==> src/rtl/ysyx_22050078_mem_arb.sv <==
// Shares one memory port between the instruction fetch unit and the load/store unit.
// One transaction in flight; round-robin on ties, per-transaction timeout, registered responses.
module ysyx_22050078_mem_arb #(
   parameter int unsigned ADDR_W      = 64,
   parameter int unsigned DATA_W      = 64,
   parameter int unsigned TIMEOUT_CYC = 255
) (
   input  logic              i_clk,
   input  logic              i_rst,
   input  logic              i_if_req,
   input  logic [ADDR_W-1:0] i_if_addr,
   output logic              o_if_gnt,
   output logic              o_if_rvalid,
   output logic [DATA_W-1:0] o_if_rdata,
   input  logic              i_ls_req,
   input  logic              i_ls_wen,
   input  logic [ADDR_W-1:0] i_ls_addr,
   input  logic [DATA_W-1:0] i_ls_wdata,
   input  logic [7:0]        i_ls_wmask,
   output logic              o_ls_gnt,
   output logic              o_ls_rvalid,
   output logic [DATA_W-1:0] o_ls_rdata,
   output logic              o_mem_valid,
   output logic              o_mem_wen,
   output logic [ADDR_W-1:0] o_mem_addr,
   output logic [DATA_W-1:0] o_mem_wdata,
   output logic [7:0]        o_mem_wmask,
   input  logic              i_mem_ready,
   input  logic              i_mem_rvalid,
   input  logic [DATA_W-1:0] i_mem_rdata,
   output logic              o_err,
   output logic              o_busy
);

   localparam int unsigned CNT_W = $clog2(TIMEOUT_CYC + 1);

   localparam logic [1:0] S_IDLE  = 2'd0;
   localparam logic [1:0] S_ISSUE = 2'd1;
   localparam logic [1:0] S_WAIT  = 2'd2;

   localparam logic OWN_IF = 1'b0;
   localparam logic OWN_LS = 1'b1;

   localparam logic [CNT_W-1:0] CNT_LAST = CNT_W'(TIMEOUT_CYC - 1);

   logic [1:0]        state_q, state_d;
   logic              owner_q, owner_d;
   logic              last_q, last_d;
   logic [CNT_W-1:0]  cnt_q, cnt_d;
   logic              wen_q, wen_d;
   logic [ADDR_W-1:0] addr_q, addr_d;
   logic [DATA_W-1:0] wdata_q, wdata_d;
   logic [7:0]        wmask_q, wmask_d;
   logic              if_rvalid_q, if_rvalid_d;
   logic [DATA_W-1:0] if_rdata_q, if_rdata_d;
   logic              ls_rvalid_q, ls_rvalid_d;
   logic [DATA_W-1:0] ls_rdata_q, ls_rdata_d;
   logic              err_q, err_d;

   logic              is_idle;
   logic              complete;
   logic              abort;
   logic              finish;
   logic [DATA_W-1:0] rsp_data;

   assign is_idle = (state_q == S_IDLE);

   // On a tie the requester that did not own the previous transaction wins.
   assign o_if_gnt = is_idle & i_if_req & (~i_ls_req | (last_q == OWN_LS));
   assign o_ls_gnt = is_idle & i_ls_req & (~i_if_req | (last_q == OWN_IF));

   assign complete = ((state_q == S_ISSUE) & i_mem_ready & i_mem_rvalid) |
                     ((state_q == S_WAIT) & i_mem_rvalid);
   assign abort    = ~is_idle & ~complete & (cnt_q == CNT_LAST);
   assign finish   = complete | abort;
   assign rsp_data = (complete & ~wen_q) ? i_mem_rdata : '0;

   assign o_busy      = ~is_idle;
   assign o_mem_valid = (state_q == S_ISSUE);
   assign o_mem_wen   = wen_q;
   assign o_mem_addr  = addr_q;
   assign o_mem_wdata = wdata_q;
   assign o_mem_wmask = wmask_q;
   assign o_if_rvalid = if_rvalid_q;
   assign o_if_rdata  = if_rdata_q;
   assign o_ls_rvalid = ls_rvalid_q;
   assign o_ls_rdata  = ls_rdata_q;
   assign o_err       = err_q;

   always_comb begin
      state_d     = state_q;
      owner_d     = owner_q;
      last_d      = last_q;
      cnt_d       = cnt_q;
      wen_d       = wen_q;
      addr_d      = addr_q;
      wdata_d     = wdata_q;
      wmask_d     = wmask_q;
      if_rvalid_d = 1'b0;
      if_rdata_d  = if_rdata_q;
      ls_rvalid_d = 1'b0;
      ls_rdata_d  = ls_rdata_q;
      err_d       = abort;

      case (state_q)
         S_IDLE: begin
            if (o_ls_gnt) begin
               state_d = S_ISSUE;
               owner_d = OWN_LS;
               cnt_d   = '0;
               wen_d   = i_ls_wen;
               addr_d  = i_ls_addr;
               wdata_d = i_ls_wdata;
               wmask_d = i_ls_wen ? i_ls_wmask : 8'h00;
            end else if (o_if_gnt) begin
               state_d = S_ISSUE;
               owner_d = OWN_IF;
               cnt_d   = '0;
               wen_d   = 1'b0;
               addr_d  = i_if_addr;
               wdata_d = '0;
               wmask_d = 8'h00;
            end
         end
         S_ISSUE, S_WAIT: begin
            if (finish) begin
               state_d = S_IDLE;
               last_d  = owner_q;
               if (owner_q == OWN_LS) begin
                  ls_rvalid_d = 1'b1;
                  ls_rdata_d  = rsp_data;
               end else begin
                  if_rvalid_d = 1'b1;
                  if_rdata_d  = rsp_data;
               end
            end else begin
               cnt_d = cnt_q + CNT_W'(1);
               if ((state_q == S_ISSUE) && i_mem_ready) begin
                  state_d = S_WAIT;
               end
            end
         end
         default: state_d = S_IDLE;
      endcase
   end

   always_ff @(posedge i_clk or posedge i_rst) begin
      if (i_rst) begin
         state_q     <= S_IDLE;
         owner_q     <= OWN_LS;
         last_q      <= OWN_LS;
         cnt_q       <= '0;
         wen_q       <= 1'b0;
         addr_q      <= '0;
         wdata_q     <= '0;
         wmask_q     <= 8'h00;
         if_rvalid_q <= 1'b0;
         if_rdata_q  <= '0;
         ls_rvalid_q <= 1'b0;
         ls_rdata_q  <= '0;
         err_q       <= 1'b0;
      end else begin
         state_q     <= state_d;
         owner_q     <= owner_d;
         last_q      <= last_d;
         cnt_q       <= cnt_d;
         wen_q       <= wen_d;
         addr_q      <= addr_d;
         wdata_q     <= wdata_d;
         wmask_q     <= wmask_d;
         if_rvalid_q <= if_rvalid_d;
         if_rdata_q  <= if_rdata_d;
         ls_rvalid_q <= ls_rvalid_d;
         ls_rdata_q  <= ls_rdata_d;
         err_q       <= err_d;
      end
   end

endmodule

==> config.mk <==
export PLATFORM = asap7
export DESIGN_NAME = ysyx_22050078_mem_arb
export DESIGN_NICKNAME = d
export VERILOG_FILES = /design/src/rtl/ysyx_22050078_mem_arb.sv
export SDC_FILE = /design/constraint.sdc
export NUM_CORES = 1
export LEC_CHECK = 0
export BUFFER_PORTS_ARGS = -buffer_cell BUFx4_ASAP7_75t_R
export CORE_ASPECT_RATIO = 1.1
export CORE_MARGIN = 2.5
export CORE_UTILIZATION = 52
export CORNER = TC
export CTS_CLUSTER_DIAMETER = 25
export CTS_CLUSTER_SIZE = 40
export DETAILED_ROUTE_END_ITERATION = 8
export GPL_ROUTABILITY_DRIVEN = 0
export PLACE_DENSITY_LB_ADDON = 0.05
export SYNTH_ARGS = -nofsm -noshare
export SYNTH_HDL_FRONTEND = slang
export SYNTH_SLANG_ARGS = --single-unit
==> constraint.sdc <==
# times in ps, capacitances in fF
create_clock -name i_clk -period 1300 [get_ports i_clk]
set_clock_uncertainty 5 [all_clocks]
set_input_delay 65 -clock i_clk [delete_from_list [all_inputs] [get_ports i_clk]]
set_output_delay 65 -clock i_clk [all_outputs]
set_load 3 [all_outputs]
# Yosys cells after proc, flatten, opt, wreduce, memory -nomap -nowiden
# Index checks and enable logic that the tools add are counted.
# word_totals
reg_bits	280
inputBits	271
output_inout_bits	272
# op_classes
n_addsub	1
eq_ne	6
n_mux	25
bitwise	21
n_reduce_logical	11
# op_table
operator	n
2-to-1 mux 64 bit	5
2-to-1 mux 8 bit	5
one-hot mux 8 bit (2 select lines)	1
bitwise AND 1 bit	10
2-to-1 mux 1 bit	9
AND reduction 3 bit	3
adder 8 x 1 -> 8 bit (second input constant)	1
equality test 8 bit (second input constant)	1
2-to-1 mux 2 bit	4
inverter 1 bit	7
inequality test 3 bit (second input constant)	2
AND reduction 2 bit	3
OR 1 bit	4
one-hot mux 2 bit (2 select lines)	1
nonzero test 2 bit	2
equality test 2 x 1 -> 1 bit (second input constant)	1
equality test 2 bit (second input constant)	1
logical NOT 2 bit	1
inequality test 2 bit (second input constant)	1
OR reduction 2 bit	1
logical AND 1 bit	1

# Logic depth before layout (Yosys ltp)
# depth
ltp_word	10
mapped_depth	9
ltp_nobuf	5

# Worst setup path after synthesis
# OpenSTA, ideal clock, no wires.
# synth_path
kind	register -> register
startpoint	register cnt_q[1]
endpoint	register if_rdata_q[10], in the netlist o_if_rdata[10]
setup_time_ps	18.7
t_arrival_ps	292.8
slack_ps	983.5
stages_incl_launch_ff	8
n_path_buf	2
cell_sequence	DFFASRHQNx1 > OR4x1 > OR5x1 > AO31x2 > INVx2 > BUFx3 > BUFx3 > AO21x2
# synth_via
elab_chain_len	4
# synth_rtl
element	line	rtl
start: declaration	49	logic [CNT_W-1:0] cnt_q, cnt_d;
start signal: assignment	166	cnt_q <= cnt_d;
equality test 8 bit	74	assign abort = ~is_idle & ~complete & (cnt_q == CNT_LAST);
bitwise AND 1 bit	74	
OR 1 bit	75	assign finish = complete | abort;
AND reduction 3 bit (no line)	n/a	
end signal: assignment	172	if_rdata_q <= if_rdata_d;
end: declaration	55	logic [DATA_W-1:0] if_rdata_q, if_rdata_d;
# No other way between the ends.
# A chain may end at the register's enable or synchronous reset.

# Worst setup path after layout
# layout_path
startpoint	register cnt_q[1]
endpoint	register ls_rdata_q[23], in the netlist o_ls_rdata[23]
# layout_via
elab_chain_len	4
# layout_rtl
element	line	rtl
equality test 8 bit	74	
bitwise AND 1 bit	74	
OR 1 bit	75	
AND reduction 3 bit (no line)	n/a	
end signal: assignment	174	ls_rdata_q <= ls_rdata_d;
end: declaration	57	logic [DATA_W-1:0] ls_rdata_q, ls_rdata_d;
# No other way between the ends.

==> impl_metrics.ini <==
[cts]
cts_tree = built
clockBufferDepth = 3
ctsHoldBuffers = 98
tritoncts_num_sinks = 280
post_cts_resized = 0
clkTransAtPathRegs_ps = 40
cts_setup_buffers = 0
root_buffer = BUFx4_ASAP7_75t_R
tritoncts.num_buffers = 10
cts-htree-levels = 1
clkLatencyLatePin_ps = 94

[global_routing]
first_global_vias = 14400
grt_start_max_net_pins = 158
gr-usage-all-layers_pct = 12.0
gr-total-overflow = 0
grt_first_pass_wirelength_microns = 8910

[yosys]
synth.top_cell.area_share_pct = 54.5
synthesis.area_per_instance_sq_um = 0.143
yosys_register_bits = 280
yosys_warnings = 1
cells_after_synthesis = 1359
synthDominantAreaCellType = DFFASRHQNx1_ASAP7_75t_R
synth-seq-area-share_pct = 54.5
yosys.cell_types.count = 34
async_flop_share_pct = 100
synth.top_cells.by_area = DFFASRHQNx1_ASAP7_75t_R (54%), AND2x2_ASAP7_75t_R (8.8%), INVx1_ASAP7_75t_R (7.8%)
syn_area_sq_um = 195
dominantRegCellSynth = DFFASRHQNx1_ASAP7_75t_R

[detailed_routing]
wirelength_microns = 6340
via_density_per_instance = 6.58
drt.antenna.violating_nets = 0
wl_per_instance_microns = 2.63
drc_errors = 0
detailedRoute.firstIterationViolations = 404
detailedRoute.firstPassIterationCount = 4
vias = 15900

[setup_path]
worst-endpoint-required_ps = 1371
startpoint_type = register
critical_path.endpoint_type = register
ff2ff_setup_slack_ps = 737
path_class = reg2reg
timing.critical_path.slowest_stage_cell = INVx2_ASAP7_75t_R
crit-reg2reg-launch = cnt_q[1]
critical_path.reg2reg.endpoint = o_ls_rdata[23]
crit_path_cell_trace = OR4x1, OR5x1, AO31x2, INVx2, AO21x2
crit_fanout = 65
timing.critical_path.slowest_cell_delay_ps = 167
critical_path_arrival_ps = 633
ff2ff_path_depth = 5

[floorplanning]
initial_utilization_pct = 53.0
die_height_microns = 25.3
std_cell_rows = 74
io_pins = 543
floorplan.die_area_sq_um = 594
floorplan.core_area_sq_um = 368
die-width_microns = 23.5

[cells_and_area]
post_route_standard_cell_area_excluding_fillers_sq_um = 273
layout.nets = 2535
finalNonFillerCells = 2411
antenna_cells_inserted = 0
syn2layout_area_growth_pct = 39.8
drive_gt1_share_pct = 48.0
utilization_pct = 74.1
layout.filler_cells = 1820

[sta]
timing_max_transition_violations_final = 0
final-hold-violation-count = 1
grt_setup_unrepaired = false
setup-violations-final = 0
worst_slew_pin_slew_ps = 268
fin_crit_sh_pct = 43.3
final_period_minus_worst_setup_slack_ps = 563
setup_tns_after_final_layout_ps = 0
max_freq_ghz = 1.78
relative_slew_slack_pct = 16.2
whs_ps = -1.44

[worst_hold_path]
holdCritPathClass = in2async

[power_and_ir_drop]
leakagePower_nw = 217
powerDensity_nw_per_um2 = 4500
vdd_ir_drop_max_mv = 1.72

[status]
violations = negative hold slack
status = finished with violations

[place]
port_buffers = 542
placedInstanceArea_sq_um = 260
hpwl_microns = 4770
placed_cells = 2253

[run]
maxCapViolations = 0
==> kinds of logic (layout without fill, tap and decap cells) <==
| family | count (synthesis) | after routing | share of synthesized area, % |
|---|---|---|---|
| buf+inv | 431 | 1056 | 11.7 |
| compound gates | 360 | 360 | 20.8 |
| simple gates | 285 | 285 | 12.9 |
| flops | 280 | 280 | 54.5 |
| xor+xnor | 2 | 2 | 0.165 |
| other cells | 1 | 280 | 0.0224 |
==> layout make-up <==
type / instances / area [sq um] / area share [%]
clock buffers: 11 / 1.71 / 0.626
inverters: 350 / 15.4 / 5.64
multi-input cells: 647 / 66.0 / 24.2
flip-flops and latches: 280 / 106 / 38.9
well taps: 148 / 4.32 / 1.58
tie cells: 280 / 12.2 / 4.49
repair buffers: 695 / 66.8 / 24.5
==> worst max-delay path, delay by kind of cell, from the launching register on <==
family	cells	cell delay, ps
AOI/OAI and AO/OA	2	147
buffers and inverters	1	167
DFF	1	90
and+or+nand+nor	2	109
==> layout by cell type (no fill, tap or decap), types with 2 or more instances in the layout <==
cell type,n
AO21x2_ASAP7_75t_R,101
OA211x2_ASAP7_75t_R,65
BUFx8_ASAP7_75t_R,8
AO32x1_ASAP7_75t_R,8
OAI21x1_ASAP7_75t_R,3
BUFx4_ASAP7_75t_R,545
DFFASRHQNx1_ASAP7_75t_R,280
OR2x2_ASAP7_75t_R,3
INVx1_ASAP7_75t_R,347
AND3x1_ASAP7_75t_R,6
AO22x1_ASAP7_75t_R,65
OR3x1_ASAP7_75t_R,5
TIEHIx1_ASAP7_75t_R,280
BUFx6f_ASAP7_75t_R,2
NAND2x1_ASAP7_75t_R,68
AO31x2_ASAP7_75t_R,2
AND2x2_ASAP7_75t_R,196
AO21x1_ASAP7_75t_R,40
OA21x2_ASAP7_75t_R,6
BUFx3_ASAP7_75t_R,3
AOI21x1_ASAP7_75t_R,67
BUFx2_ASAP7_75t_R,147
INVx2_ASAP7_75t_R,2
NOR2x1_ASAP7_75t_R,2
==> report_power, final <==
part / internal, mW / switching [mW]
clock network: 0.0259 / 0.0716
logic: 0.353 / 0.357
registers: 0.369 / 0.0512
total: 0.748 / 0.480
==> how the worst max path moves through the flow <==
stage	from	to	cells past startpoint
after floorplan	i_rst	last_q	1
after global placement	cnt_q[1]	o_if_rdata[63]	5
after detailed placement	cnt_q[1]	o_if_rdata[63]	5
after CTS	cnt_q[1]	o_if_rdata[63]	5
after global routing	cnt_q[1]	o_ls_rdata[25]	5
final	cnt_q[1]	o_ls_rdata[23]	5
==> registers in the layout, summed over array words and instances (netlist names) <==
signal and flops:
cnt_q 8, last_q 1, o_err 1, o_if_rdata 64
o_if_rvalid 1, o_ls_rdata 64, o_ls_rvalid 1, o_mem_addr 64
o_mem_wdata 64, o_mem_wen 1, o_mem_wmask 8, owner_q 1
state_q 2
==> cells in the mapped netlist (2+ instances only) <==
cell and n:
BUFx6f_ASAP7_75t_R 14, AO32x1_ASAP7_75t_R 8, OAI21x1_ASAP7_75t_R 3, OA211x2_ASAP7_75t_R 65, AO21x2_ASAP7_75t_R 101, AO22x1_ASAP7_75t_R 65
AOI21x1_ASAP7_75t_R 67, NAND2x1_ASAP7_75t_R 68, OR2x2_ASAP7_75t_R 3, AND2x2_ASAP7_75t_R 196, NOR2x1_ASAP7_75t_R 2, AND3x1_ASAP7_75t_R 6
OR3x1_ASAP7_75t_R 5, BUFx2_ASAP7_75t_R 49, BUFx3_ASAP7_75t_R 16, AO31x2_ASAP7_75t_R 2, DFFASRHQNx1_ASAP7_75t_R 280, AO21x1_ASAP7_75t_R 40
INVx2_ASAP7_75t_R 2, OA21x2_ASAP7_75t_R 6, INVx1_ASAP7_75t_R 348
==> per-stage QoR <==
stage	hold WS, ps	power (mW)	worst slack [ps]
2_1_floorplan	51.0	0.885	166
4_1_cts	0.242	1.23	747
6_report	-1.44	1.23	737
5_1_grt	-2.85	1.27	716
3_3_place_gp	52.8	1.12	754
3_5_place_dp	52.7	1.13	750
==> layer usage <==
layer | vias up | wire length (microns) | track usage, %
M6 | 0 | 13 | 0.0706
M1 | 5702 | - | -
M5 | 12 | 668 | 7.70
M4 | 363 | 1220 | 9.03
M2 | 8340 | 1780 | 22.9
M7 | - | 0 | 0
M3 | 1451 | 2650 | 20.8
(Power assumes the default switching activity.)
